File: src/rtl/alu_add_arb.sv
// -----------------------------------------------------------------------------
// alu_add_arb
//
// Two-requester adder that time-shares a single 8-bit adder stage. A
// round-robin arbiter grants one requester while idle. The accepted operands
// are then summed one byte per clock, least-significant byte first, and the
// result is presented for one cycle on rsp_valid.
//
// Parameters
//   BYTES          operand width in bytes (1..4); W = 8*BYTES
//
// Ports
//   clk            rising-edge clock
//   reset          asynchronous, active-high reset
//   reqN_valid     requester N presents an add operation
//   reqN_ready     requester N is accepted this cycle (idle and granted only)
//   reqN_a/b       W-bit addends of requester N
//   reqN_cin       carry-in of requester N
//   rsp_valid      one-cycle result strobe, no backpressure
//   rsp_id         requester that owns the result
//   rsp_sum        low W bits of a + b + cin
//   rsp_cout       carry out of bit W-1
//   rsp_ovf        signed overflow of the sum
//
// Build option
//   ALU_ARB_OVF_EN defined   : rsp_ovf reports signed overflow
//   ALU_ARB_OVF_EN undefined : rsp_ovf is tied to 0 and no overflow logic exists
// -----------------------------------------------------------------------------
module alu_add_arb #(
  parameter int BYTES = 2
) (
  input  logic               clk,
  input  logic               reset,
  input  logic               req0_valid,
  output logic               req0_ready,
  input  logic [8*BYTES-1:0] req0_a,
  input  logic [8*BYTES-1:0] req0_b,
  input  logic               req0_cin,
  input  logic               req1_valid,
  output logic               req1_ready,
  input  logic [8*BYTES-1:0] req1_a,
  input  logic [8*BYTES-1:0] req1_b,
  input  logic               req1_cin,
  output logic               rsp_valid,
  output logic               rsp_id,
  output logic [8*BYTES-1:0] rsp_sum,
  output logic               rsp_cout,
  output logic               rsp_ovf
);

  localparam int         W        = 8 * BYTES;
  localparam logic [1:0] LAST_IDX = 2'(BYTES - 1);

  typedef enum logic [1:0] {IDLE, BUSY, DONE} state_t;

  state_t         state_q, state_d;
  logic [W-1:0]   a_q, a_d;
  logic [W-1:0]   b_q, b_d;
  logic           carry_q, carry_d;     // running carry, seeded with cin
  logic           id_q, id_d;           // owner of the operation in flight
  logic           last_q, last_d;       // requester granted most recently
  logic [1:0]     idx_q, idx_d;         // byte currently being added
  logic [W-1:0]   acc_q, acc_d;         // partial sum collected so far
  logic [W-1:0]   rsp_sum_q, rsp_sum_d;
  logic           rsp_cout_q, rsp_cout_d;
  logic           rsp_id_q, rsp_id_d;

  // Round-robin grant: a lone requester always wins; on contention the one
  // not granted last wins.
  logic grant0, grant1, fire0, fire1;
  assign grant0     = req0_valid & (~req1_valid | last_q);
  assign grant1     = req1_valid & (~req0_valid | ~last_q);
  assign req0_ready = (state_q == IDLE) & grant0;
  assign req1_ready = (state_q == IDLE) & grant1;
  assign fire0      = req0_valid & req0_ready;
  assign fire1      = req1_valid & req1_ready;

  // Shared 8-bit adder stage operating on byte idx_q.
  logic [4:0]   byte_sh;
  logic [7:0]   byte_a, byte_b;
  logic [8:0]   add9;
  logic [W-1:0] acc_merged;

  assign byte_sh    = {idx_q, 3'b000};
  assign byte_a     = 8'(a_q >> byte_sh);
  assign byte_b     = 8'(b_q >> byte_sh);
  assign add9       = {1'b0, byte_a} + {1'b0, byte_b} + {8'd0, carry_q};
  assign acc_merged = (acc_q & ~(W'(8'hFF) << byte_sh)) | (W'(add9[7:0]) << byte_sh);

`ifdef ALU_ARB_OVF_EN
  logic rsp_ovf_q, rsp_ovf_d;
`endif

  always_comb begin
    // NOTE: every variable gets a hold default first so no path through the
    // case statement leaves it unassigned and infers a latch.
    state_d    = state_q;
    a_d        = a_q;
    b_d        = b_q;
    carry_d    = carry_q;
    id_d       = id_q;
    last_d     = last_q;
    idx_d      = idx_q;
    acc_d      = acc_q;
    rsp_sum_d  = rsp_sum_q;
    rsp_cout_d = rsp_cout_q;
    rsp_id_d   = rsp_id_q;
`ifdef ALU_ARB_OVF_EN
    rsp_ovf_d  = rsp_ovf_q;
`endif

    unique case (state_q)
      IDLE: begin
        if (fire0 | fire1) begin
          a_d     = fire1 ? req1_a   : req0_a;
          b_d     = fire1 ? req1_b   : req0_b;
          carry_d = fire1 ? req1_cin : req0_cin;
          id_d    = fire1;
          last_d  = fire1;
          idx_d   = 2'd0;
          state_d = BUSY;
        end
      end
      BUSY: begin
        acc_d   = acc_merged;
        carry_d = add9[8];
        idx_d   = idx_q + 2'd1;
        if (idx_q == LAST_IDX) begin
          // Result registers only move here, so they hold between strobes.
          state_d    = DONE;
          rsp_sum_d  = acc_merged;
          rsp_cout_d = add9[8];
          rsp_id_d   = id_q;
`ifdef ALU_ARB_OVF_EN
          rsp_ovf_d  = (a_q[W-1] == b_q[W-1]) & (acc_merged[W-1] != a_q[W-1]);
`endif
        end
      end
      DONE:    state_d = IDLE;
      default: state_d = IDLE;
    endcase
  end

  // NOTE: state registers use non-blocking assignments so every flop samples
  // the pre-edge value of its neighbours, independent of statement order.
  always_ff @(posedge clk or posedge reset) begin
    if (reset) begin
      state_q    <= IDLE;
      a_q        <= '0;
      b_q        <= '0;
      carry_q    <= 1'b0;
      id_q       <= 1'b0;
      last_q     <= 1'b1;   // req0 wins the first contention
      idx_q      <= 2'd0;
      acc_q      <= '0;
      rsp_sum_q  <= '0;
      rsp_cout_q <= 1'b0;
      rsp_id_q   <= 1'b0;
`ifdef ALU_ARB_OVF_EN
      rsp_ovf_q  <= 1'b0;
`endif
    end else begin
      state_q    <= state_d;
      a_q        <= a_d;
      b_q        <= b_d;
      carry_q    <= carry_d;
      id_q       <= id_d;
      last_q     <= last_d;
      idx_q      <= idx_d;
      acc_q      <= acc_d;
      rsp_sum_q  <= rsp_sum_d;
      rsp_cout_q <= rsp_cout_d;
      rsp_id_q   <= rsp_id_d;
`ifdef ALU_ARB_OVF_EN
      rsp_ovf_q  <= rsp_ovf_d;
`endif
    end
  end

  assign rsp_valid = (state_q == DONE);
  assign rsp_sum   = rsp_sum_q;
  assign rsp_cout  = rsp_cout_q;
  assign rsp_id    = rsp_id_q;
`ifdef ALU_ARB_OVF_EN
  assign rsp_ovf   = rsp_ovf_q;
`else
  assign rsp_ovf   = 1'b0;
`endif

endmodule

File: config.mk
export PLATFORM = asap7
export DESIGN_NAME = alu_add_arb
export DESIGN_NICKNAME = d
export VERILOG_FILES = /design/src/rtl/alu_add_arb.sv
export SDC_FILE = /design/constraint.sdc
export NUM_CORES = 1
export LEC_CHECK = 0
export ABC_AREA = 1
export BUFFER_PORTS_ARGS = -buffer_cell BUFx4_ASAP7_75t_R
export CORE_UTILIZATION = 56
export CORNER = BC
export CTS_BUF_LIST = BUFx8_ASAP7_75t_R
export CTS_CLUSTER_DIAMETER = 15
export CTS_CLUSTER_SIZE = 16
export DETAILED_ROUTE_END_ITERATION = 8
export PLACE_DENSITY = 0.81
export SYNTH_ARGS = -nofsm -noshare
export SYNTH_HDL_FRONTEND = slang
export SYNTH_SLANG_ARGS = --single-unit
File: constraint.sdc
# times in ps, capacitances in fF
create_clock -name clk -period 425 [get_ports clk]
set_input_delay 63.75 -clock clk [delete_from_list [all_inputs] [get_ports clk]]
set_output_delay 63.75 -clock clk [all_outputs]
set_load 0.5 [all_outputs]
# [Word-level counts from Yosys, hierarchy flattened]
# Index checks and enable logic that the tools add are counted.
# W data, S select, Z words.
[word_totals] ff_bits=73 out_inout_bits=22 wordCells=54
[op_classes] add_sub_neg=3 n_eq_ne=5 n_shift=4 muxes=10 n_bitwise=15 n_reduce_logical=6
[op_table] op="$mux W16" n=2
[op_table] op="$shr A16 B5 Y8" n=2
[op_table] op="$and A16 B16 Y16" n=1
[op_table] op="$not A16 Y16" n=1
[op_table] op="$or A16 B16 Y16" n=1
[op_table] op="$shl A8 B5 Y16" n=1
[op_table] op="$shl A8 B5 Y16 const A" n=1
[op_table] op="$add A8 B8 Y9" n=1
[op_table] op="$add A9 B1 Y9" n=1
[op_table] op="$pmux W2 S2" n=2
[op_table] op="$reduce_and A2 Y1" n=4
[op_table] op="$and A1 B1 Y1" n=6
[op_table] op="$mux W2" n=3
[op_table] op="$eq A2 B1 Y1 const B" n=2
[op_table] op="$not A1 Y1" n=3
[op_table] op="$or A1 B1 Y1" n=3
[op_table] op="$add A2 B1 Y2 const B" n=1
[op_table] op="$eq A2 B2 Y1 const B" n=1
[op_table] op="$logic_not A2 Y1" n=1
[op_table] op="$mux W1" n=2
[op_table] op="$ne A2 B1 Y1 const B" n=1
[op_table] op="$ne A2 B2 Y1 const B" n=1
[op_table] op="$pmux W1 S2" n=1
[op_table] op="$reduce_bool A2 Y1" n=1

# [Longest topological paths before layout]
# Gate-level depths: netlist of run 1.
[logic_depth] ltp_word=8 mapped_depth=14 depth_no_buf=12

# [Worst setup path before layout of run 1]
# Ideal clock, no wire load.
[synth_path] path_kind="flip-flop to flip-flop" startpoint="register idx_q[0]" endpoint="register acc_q[6]" setup_time_ps=15.1 t_arrival_ps=314.1 setup_slack_ps=95.8 stages_incl_launch_ff=14 path_buffers=3 period_less_slack_ps=329.2 cell_sequence="DFFASRHQNx1 -> BUFx12f -> BUFx12f -> AND2x2 -> BUFx2 -> AOI22x1 -> FAx1 -> FAx1 -> AOI21x1 -> OAI21x1 -> OAI21x1 -> XOR2x1 -> AOI21x1 -> AOI21x1"
[synth_via] elab_chain_cells=5 elab_cells_between_ends=9 cone_classes="add/sub (2); shift (4); bitwise (3)"
[synth_lines] element="start, declared" line="62" rtl="logic [1:0] idx_q, idx_d;"
[synth_lines] element="start signal, assigned" line="169" rtl="idx_q <= idx_d;"
[synth_lines] element="$shr A16 B5 Y8, on equally long branches" line="85, 86"
[synth_lines] element="$add A8 B8 Y9" line="87" rtl="assign add9 = {1'b0, byte_a} + {1'b0, byte_b} + {8'd0, carry_q};"
[synth_lines] element="$add A9 B1 Y9" line="87"
[synth_lines] element="$shl A8 B5 Y16" line="88" rtl="assign acc_merged = (acc_q & ~(W'(8'hFF) << byte_sh)) | (W'(add9[7:0]) << byte_sh);"
[synth_lines] element="$or A16 B16 Y16 (*)" line="88"
[synth_lines] element="end signal, assigned" line="155" rtl="acc_q <= '0;"
[synth_lines] element="end signal, assigned" line="170" rtl="acc_q <= acc_d;"
[synth_lines] element="end, declared" line="63" rtl="logic [W-1:0] acc_q, acc_d;"
# Mark *: on every way between the ends. The rest lies on a longest branch, timed or not.
# A chain may end at the register's enable or synchronous reset.

# [Worst setup path after layout of run 1]
[layout_path] startpoint="register idx_q[1]" endpoint="register rsp_sum_q[14] (netlist: rsp_sum[14])"
[layout_via] elab_chain_cells=5 elab_cells_between_ends=11 cone_classes="add/sub (2); eq/ne (1); shift (4); bitwise (3); reduce/logical (1)"
[layout_lines] element="$shr A16 B5 Y8, on equally long branches" line="85, 86"
[layout_lines] element="$add A8 B8 Y9" line="87"
[layout_lines] element="$add A9 B1 Y9" line="87"
[layout_lines] element="$shl A8 B5 Y16" line="88"
[layout_lines] element="$or A16 B16 Y16" line="88"
[layout_lines] element="end signal, assigned" line="171" rtl="rsp_sum_q <= rsp_sum_d;"
[layout_lines] element="end, declared" line="64" rtl="logic [W-1:0] rsp_sum_q, rsp_sum_d;"
# Parallel ways exist; a longest one is shown, timed or not.

==> flow_summary.yaml, run 1 <==
outcome:
  status: "finished, final reports clean"
timing:
  fmax_mhz: 2940
  grt_setup_unrepaired: "false"
  skew_ps: 2.92
  hold_violations: 0
  max_slew_margin_pct: 60.7
  fin_crit_ps: 340
  worst_pin_slew_ps: 126
  setup_tns_ps: 0
  period_share_pct: 80.0
  maxSlewViolCount: 0
  setup-violations-final: 0
pwr:
  ir_drop_v: 0.00949
  p_leak_nw: 40.4
  power.density_nw_per_um2: 26500
global_route:
  grt.overflow.total: 0
  grt_max_degree: 40
  grt_pass1_wl_mm: 2.13
  grt_pass1_vias: 4660
  grt.total_usage_pct: 10.1
cts:
  cts_resized: 0
  cts_hold_buffers: 0
  cts_max_level: 3
  clk_latency_ps: 41
  postCtsSetupRepairBufs: 0
  cts_tree: "done"
  numClockSinks: 65
  path_clk_slew_ps: 11
  cts-root-buf: "BUFx8"
  numCtsBuffers: 9
  clk_path_buf_depth: 2
worst_setup_path:
  path_buf_inv: 1
  crit_family: "compound AO/OA/AOI/OAI gates"
  cp.depth: 11
  critPathKind: "flop to flop"
  rr_endpoint: "rsp_sum[14]"
  worstSetupEndpoint: "rsp_sum[14]"
  cp.arrival_ps: 366
  slowest_stage: "DFFASRHQNx1"
  end_kind: "flop"
  r2r_cells: 11
  crit_fanout: 13
  r2r_start: "idx_q[1]"
  crit_chain: "INVx3 -> NOR2x1 -> AOI22x1 -> FAx1 -> FAx1 -> AOI21x1 -> OAI21x1 -> OAI21x1 -> XOR2x1 -> NAND2x1 -> OA21x2"
  startpoint: "idx_q[1]"
  crit_required_ps: 451
  critPathLaunchType: "flop"
  rrSetupSlack_ps: 85
  cpPeakStageDelay_ps: 62
place:
  placedInstanceArea_um2: 76.1
  portBuffers: 90
  dp_hpwl_mm: 1.01
  place.gp.congestion: 0.609
synthesis:
  synth_comb_area_leader: "compound AO/OA/AOI/OAI gates"
  yosys.area.top_type: "DFFASRHQNx1"
  yosys.area_share.xor_xnor_pct: 2.87
  yosysWarnings: 1
  ys_seq_area_share_pct: 38.5
  ys_top_cells_by_count: "65 x DFFASRHQNx1, 65 x INVx1, 58 x NOR2x1, 45 x AO21x1, 41 x AOI21x1"
  synth_fa_ha_area_share_pct: 0.637
  syn_area_per_cell_um2: 0.134
  synth_compound_area_share_pct: 28.0
  synth-simple-area-share_pct: 20.5
  netlist_instances: 478
  yosysTopAreaCellShare_pct: 38.5
  ys_seq_elements: 65
  netlist_area_um2: 64.1
  synth_flop_cell: "DFFASRHQNx1"
  async_flop_share_pct: 100
  yosys-top-cells-area: "DFFASRHQNx1 38%, NOR2x1 7.9%, AOI21x1 7.5%"
  yosysUniqueCellTypes: 32
final_layout:
  n_antenna_cell: 0
  drive_gt1_share_pct: 28.2
  syn2layout_area_growth_pct: 22.3
  final_cell_area_um2: 78.4
  num-nets-final: 694
detailed_routing:
  drt_iter0_markers: 63
  first_pass_iters: 3
  vias: 4616
  drc: 0
  wl_per_cell_um: 1.80
  routed_wl_mm: 1.27
  viasPerCell: 6.55
  drtAntennaViolNets: 0
floorplan:
  die_w_um: 12.7
  die_h_um: 12.7
  io-pin-count: 92
  start_util_pct: 57.2
  coreArea_um2: 112
  rows: 39
  dieArea_um2: 161
job:
  max_cap_viol_count: 0
hold_path:
  min_path_type: "flop to flop"
sequential cells by signal, indices dropped and copies added, names as in the netlist:
| name | flops |
|---|---|
| rsp_cout | 1 |
| b_q | 16 |
| last_q | 1 |
| state_q | 2 |
| carry_q | 1 |
| id_q | 1 |
| rsp_id | 1 |
| rsp_sum | 16 |
| a_q | 16 |
| idx_q | 2 |
| acc_q | 8 |
cell families (layout without fill, tap and decap cells):
group                      Yosys count  in the layout
AOI/OAI and AO/OA                  159            159
and+or+nand+nor                    143            143
buffers and inverters               96            181
DFF                                 65             65
xor gates and xnor gates            11             11
adders and majority gates            2              2
other                                2             66
per-layer routing:
layer	share of wire [%]	GRT usage, %	up-vias	wire (µm)
M2	34	20.8	2518	429
M1	-	-	1756	-
M7	0	0	-	0
M6	0	0	0	0
M4	8.7	2.88	73	110
M5	5.1	4.06	0	65
M3	52	21.6	269	664
power breakdown:
part / internal, mW / switching [mW]
combinational: 0.589 / 0.771
clock: 0.130 / 0.0849
sequential: 0.419 / 0.0847
total: 1.14 / 0.940
placed cells by master, fill, tap and decap left out, types with 21 or more instances in the layout:
| master | Yosys | layout |
|---|---|---|
| BUFx4 | 0 | 90 |
| NOR2x1 | 58 | 58 |
| DFFASRHQNx1 | 65 | 65 |
| INVx1 | 65 | 66 |
| TIEHIx1 | 1 | 65 |
| OR2x2 | 21 | 21 |
| AOI21x1 | 41 | 41 |
| OAI21x1 | 23 | 23 |
| NAND2x1 | 38 | 38 |
| AO21x1 | 45 | 45 |
metrics by stage:
stage / std cells / setup slack, ps / hold WS, ps / utilization [%] / power (mW)
detailed placement: 689 / 90.8 / 38.5 / 67.9 / 1.87
CTS: 705 / 88.5 / 39.1 / 70.0 / 2.08
global route: 705 / 72.0 / 39.4 / 70.0 / 2.16
global placement: 689 / 96.6 / 38.6 / 67.9 / 1.84
finish: 705 / 85.0 / 39.2 / 70.0 / 2.08
floorplan: 542 / 95.8 / 37.0 / - / 1.71
layout make-up:
type,count,area [µm²]
timing repair buffer,97,9.80
fill,597,33.6
tie,66,2.89
inverter,68,3.13
tap,78,2.27
clock inverter,4,0.219
sequential,65,24.6
multi-input combinational,315,33.3
clock buffer,12,2.10
worst min-delay path by stage:
stage,slack (ps),to,cells after the start,from
2_1_floorplan,37,a_q[7],1,a_q[7]
3_3_place_gp,39,b_q[7],1,b_q[7]
3_5_place_dp,39,a_q[7],1,a_q[7]
4_1_cts,39,a_q[7],1,a_q[7]
5_1_grt,39,a_q[10],3,req1_a[10]
6_report,39,a_q[7],1,a_q[7]
(Power assumes the default switching activity.)
==> run 2: changes to the inputs <==
clock period = 340 ps   (was 425 ps; I/O delays follow)
==> run 2 against run 1 <==
  * Sequential share of layout area about the same
  * First-iteration DRC count increased by 21%
  * Clock-buffer cell count decreased by 1
  * Register-to-register slack got worse by 51 ps
==> flow_summary.yaml, run 2 (synthesized netlist as in run 1, its figures left out) <==
global_route:
  top_usage_layer: "M3"
  grt_pass1_wl_mm: 2.12
  use_m3_pct: 21.4
  grt.overflow.total: 0
  grt_util_m2_pct: 20.9
  grt_pass1_vias: 4718
  grt.m4_usage_pct: 2.95
  grt.total_usage_pct: 10.0
  grt_max_degree: 40
final_layout:
  n_antenna_cell: 0
  syn2layout_area_growth_pct: 22.5
  drive_gt1_share_pct: 28.7
  num-nets-final: 697
  fin_util_pct: 70.1
  final_cell_mix: "90 x BUFx4, 65 x DFFASRHQNx1, 65 x TIEHIx1"
  final_cell_area_um2: 78.5
  nFillCells: 612
  layout_commonest_cell: "BUFx4"
timing:
  hold_slack_ps: 28.5
  max_slew_margin_pct: 56.6
  setup-violations-final: 0
  setup_tns_ps: 0
  skew_ps: 2.32
  hold_violations: 0
  grt_setup_unrepaired: "false"
  maxSlewViolCount: 0
  setup_slack_ps: 33.8
  worst_pin_slew_ps: 139
  period_share_pct: 90.1
  fin_crit_ps: 306
  fmax_mhz: 3270
worst_setup_path:
  crit_required_ps: 366
  r2r_start: "idx_q[1]"
  crit_fanout: 5
  r2r_cells: 11
  worstSetupEndpoint: "rsp_sum[14]"
  startpoint: "idx_q[1]"
  cp.arrival_ps: 332
  critPathLaunchType: "flop"
  end_kind: "flop"
  critPathKind: "flop to flop"
  rrSetupSlack_ps: 34
  rr_endpoint: "rsp_sum[14]"
floorplan:
  coreArea_um2: 112
  io-pin-count: 92
  start_util_pct: 57.2
  dieArea_um2: 161
  die_w_um: 12.7
  die_h_um: 12.7
  rows: 39
cts:
  numCtsBuffers: 9
  cts_resized: 0
  cts-root-buf: "BUFx8"
  cts_tree: "done"
  clk_latency_ps: 40
  cts_hold_buffers: 0
  numClockSinks: 65
  clk_path_buf_depth: 2
  path_clk_slew_ps: 12
  postCtsSetupRepairBufs: 0
  cts_max_level: 3
detailed_routing:
  drc: 0
  routed_wl_mm: 1.28
  first_pass_iters: 4
  vias: 4598
  drt_iter0_markers: 76
  drtAntennaViolNets: 0
  wl_per_cell_um: 1.81
  viasPerCell: 6.51
place:
  dp_hpwl_um: 997
  placedInstanceArea_um2: 76.3
  pre_cts_slack_ps: 39.6
  place.gp.congestion: 0.617
  portBuffers: 90
outcome:
  status: "finished, final reports clean"
pwr:
  ir_drop_v: 0.0127
  power.density_nw_per_um2: 33100
  p_leak_nw: 40.4
hold_path:
  hp-start: "req1_a[10]"
  min_path_type: "input port to flop"
job:
  max_cap_viol_count: 0
## run 2: cell count changes in the layout (fill, tap and decap cells not counted), sizes merged
cell	before	now
BUF	109	111
INV	72	71
## run 2: worst min path at each step
stage | endpoint | slack [ps] | cells past startpoint
floorplan | a_q[7] | 37 | 1
global placement | a_q[7] | 39 | 1
detailed placement | a_q[7] | 38 | 1
CTS | a_q[11] | 29 | 3
global route | a_q[15] | 28 | 3
finish | a_q[10] | 29 | 3
## run 2: metrics by stage
stage / cells / power [mW]
after floorplan: 542 / 2.14
after global placement: 692 / 2.32
after detailed placement: 692 / 2.34
after CTS: 706 / 2.60
after global routing: 706 / 2.69
final: 706 / 2.60
## run 2: cell type report
type                       count  area, µm²  area share (%)
multi-input combinational    315       33.3            42.5
sequential                    65       24.6            31.4
timing repair buffer         100       10.1            12.8
inverter                      68       3.13            3.99
tie                           66       2.89            3.68
tap                           78       2.27            2.90
clock buffer                  11       1.92            2.45
clock inverter                 3      0.204           0.260
## run 2: report_power, final
group	switching, mW	total (mW)	internal [mW]
clock network	0.107	0.256	0.149
registers	0.103	0.627	0.524
logic	0.968	1.71	0.746
total	1.18	2.60	1.42
## run 2: worst max-delay path: stages (launching register included)
cell and delay [ps]:
DFFASRHQNx1 60, INVx3 12, NOR2x1 19, AOI22x1 21, FAx1 43, FAx1 39
AOI21x1 16, OAI21x1 15, OAI21x1 16, XOR2x1 21, NAND2x1 9, OA21x2 18
## run 2: layer usage
metal  wire length [µm]  part of all wire, %  vias up
M1                    -                    -     1758
M2                  422                   33     2498
M3                  676                   53      271
M4                  116                  9.1       71
M5                   63                  4.9        0
M6                    0                    0        0
M7                    0                    0        -
==> run 3: changes to the inputs <==
CORE_MARGIN = 2   (was not set)
clock period = 380 ps   (was 340 ps; I/O delays follow)
==> run 3 against run 2 <==
  * Core utilization grew 0.21 points
  * Clock power rose by 2%
  * Design area grew 0.30%
  * Final cell count down 0.14%
  * Sequential cell count did not move
  * Sequential power fell by 11%
  * Critical endpoint unchanged
  * Largest power group unchanged
==> flow_summary.yaml, run 3 (synthesized netlist as in run 1, its figures left out) <==
timing:
  hold_violations: 0
  maxSlewViolCount: 0
  worst_pin_slew_ps: 157
  max_slew_margin_pct: 50.9
  fmax_mhz: 3020
  setup-violations-final: 0
  grt_setup_unrepaired: "false"
  setup_slack_ps: 48.7
  period_share_pct: 87.2
  skew_ps: 2.28
  setup_tns_ps: 0
  fin_crit_ps: 331
pwr:
  p_leak_nw: 40.7
  ir_drop_v: 0.0137
  p_comb_share_pct: 65.1
  pwr-share-clk_pct: 11.1
  p_int_mw: 1.30
  p_switching_mw: 1.05
  power.density_nw_per_um2: 29800
  p_seq_share_pct: 23.8
  switching_share_pct: 44.7
detailed_routing:
  wl_per_cell_um: 1.90
  vias: 4581
  viasPerCell: 6.50
  first_pass_iters: 3
  drt_iter0_markers: 107
  routed_wl_mm: 1.34
  drtAntennaViolNets: 0
  drc: 0
floorplan:
  die_h_um: 14.7
  io-pin-count: 92
  start_util_pct: 57.2
  dieArea_um2: 216
  rows: 39
  coreArea_um2: 112
  die_w_um: 14.7
final_layout:
  drive_gt1_share_pct: 28.5
  syn2layout_area_growth_pct: 22.8
  final_cell_mix: "90 x BUFx4, 65 x DFFASRHQNx1, 65 x TIEHIx1"
  num-nets-final: 695
  layout_commonest_cell: "BUFx4"
  n_antenna_cell: 0
global_route:
  top_usage_layer: "M3"
  grt_max_degree: 40
  grt_util_m2_pct: 15.8
  use_m3_pct: 15.9
  grt_pass1_vias: 4449
  grt.m4_usage_pct: 2.65
  grt_pass1_wl_mm: 2.18
  grt.overflow.total: 0
  grt.total_usage_pct: 7.76
worst_setup_path:
  r2r_cells: 11
  worstSetupEndpoint: "rsp_sum[14]"
  r2r_start: "idx_q[1]"
  critPathLaunchType: "flop"
  critPathKind: "flop to flop"
  startpoint: "idx_q[1]"
  crit_required_ps: 406
  rr_endpoint: "rsp_sum[14]"
  rrSetupSlack_ps: 49
  end_kind: "flop"
  crit_fanout: 13
  cp.arrival_ps: 357
place:
  portBuffers: 90
  pre_cts_slack_ps: 52.4
  dp_hpwl_mm: 1.09
  place.gp.congestion: 0.596
cts:
  cts-root-buf: "BUFx8"
  cts_max_level: 3
  numClockSinks: 65
  cts_hold_buffers: 0
  cts_resized: 0
  path_clk_slew_ps: 11
  cts_tree: "done"
  postCtsSetupRepairBufs: 0
  clk_latency_ps: 40
  numCtsBuffers: 9
  clk_path_buf_depth: 2
hold_path:
  min_path_type: "input port to flop"
outcome:
  status: "finished, final reports clean"
job:
  max_cap_viol_count: 0
==> run 3: layout make-up <==
cell class	instances	area, µm²
multi-input cells	315	33.3
fillers	603	33.3
flip-flops and latches	65	24.6
repair buffers	98	9.89
inverters	68	3.13
tie cells	66	2.89
clock buffers	14	2.45
well taps	78	2.27
clock inverters	1	0.0875
==> run 3: per-stage QoR <==
stage / total power [mW] / instance area, µm² / hold WS, ps / std cells / utilization [%]
3_5_place_dp: 2.09 / 76.2 / 38.8 / 690 / 68.0
6_report: 2.35 / 78.7 / 34.8 / 705 / 70.3
2_1_floorplan: 1.92 / 66.9 / 37.0 / 542 / -
5_1_grt: 2.44 / 78.7 / 32.8 / 705 / 70.3
4_1_cts: 2.35 / 78.7 / 34.2 / 705 / 70.3
3_3_place_gp: 2.07 / 76.2 / 38.5 / 690 / 68.0
==> run 3: how the worst min path moves through the flow <==
stage                     from  endpoint  slack, ps  depth (start not counted)
floorplan               a_q[7]    a_q[7]         37                          1
global placement        a_q[7]    a_q[7]         39                          1
detailed placement     a_q[15]   a_q[15]         39                          1
CTS                 req1_a[12]   a_q[12]         34                          3
global route        req1_b[11]   b_q[11]         33                          3
finish              req1_a[12]   a_q[12]         35                          3
==> run 3: power by group through the flow <==
stage | registers [mW] | clock network [mW] | logic, mW
6_report | 0.559 | 0.260 | 1.53
5_1_grt | 0.567 | 0.270 | 1.60
4_1_cts | 0.560 | 0.262 | 1.53
3_5_place_dp | 0.565 | 0 | 1.53
3_3_place_gp | 0.563 | 0 | 1.51
2_1_floorplan | 0.552 | 0 | 1.36
==> run 3: metal layers <==
layer	share of wire (%)	wire, µm
M2	34	451
M6	0	0
M4	9.5	128
M5	7.5	101
M7	0	0
M3	49	662
==> run 3: critical path: stages, from the launching register on <==
cell and delay [ps]:
DFFASRHQNx1 59, INVx3 29, NOR2x1 28, AOI22x1 22, FAx1 42, FAx1 39, AOI21x1 16, OAI21x1 16
OAI21x1 16, XOR2x1 21, NAND2x1 8, OA21x2 18
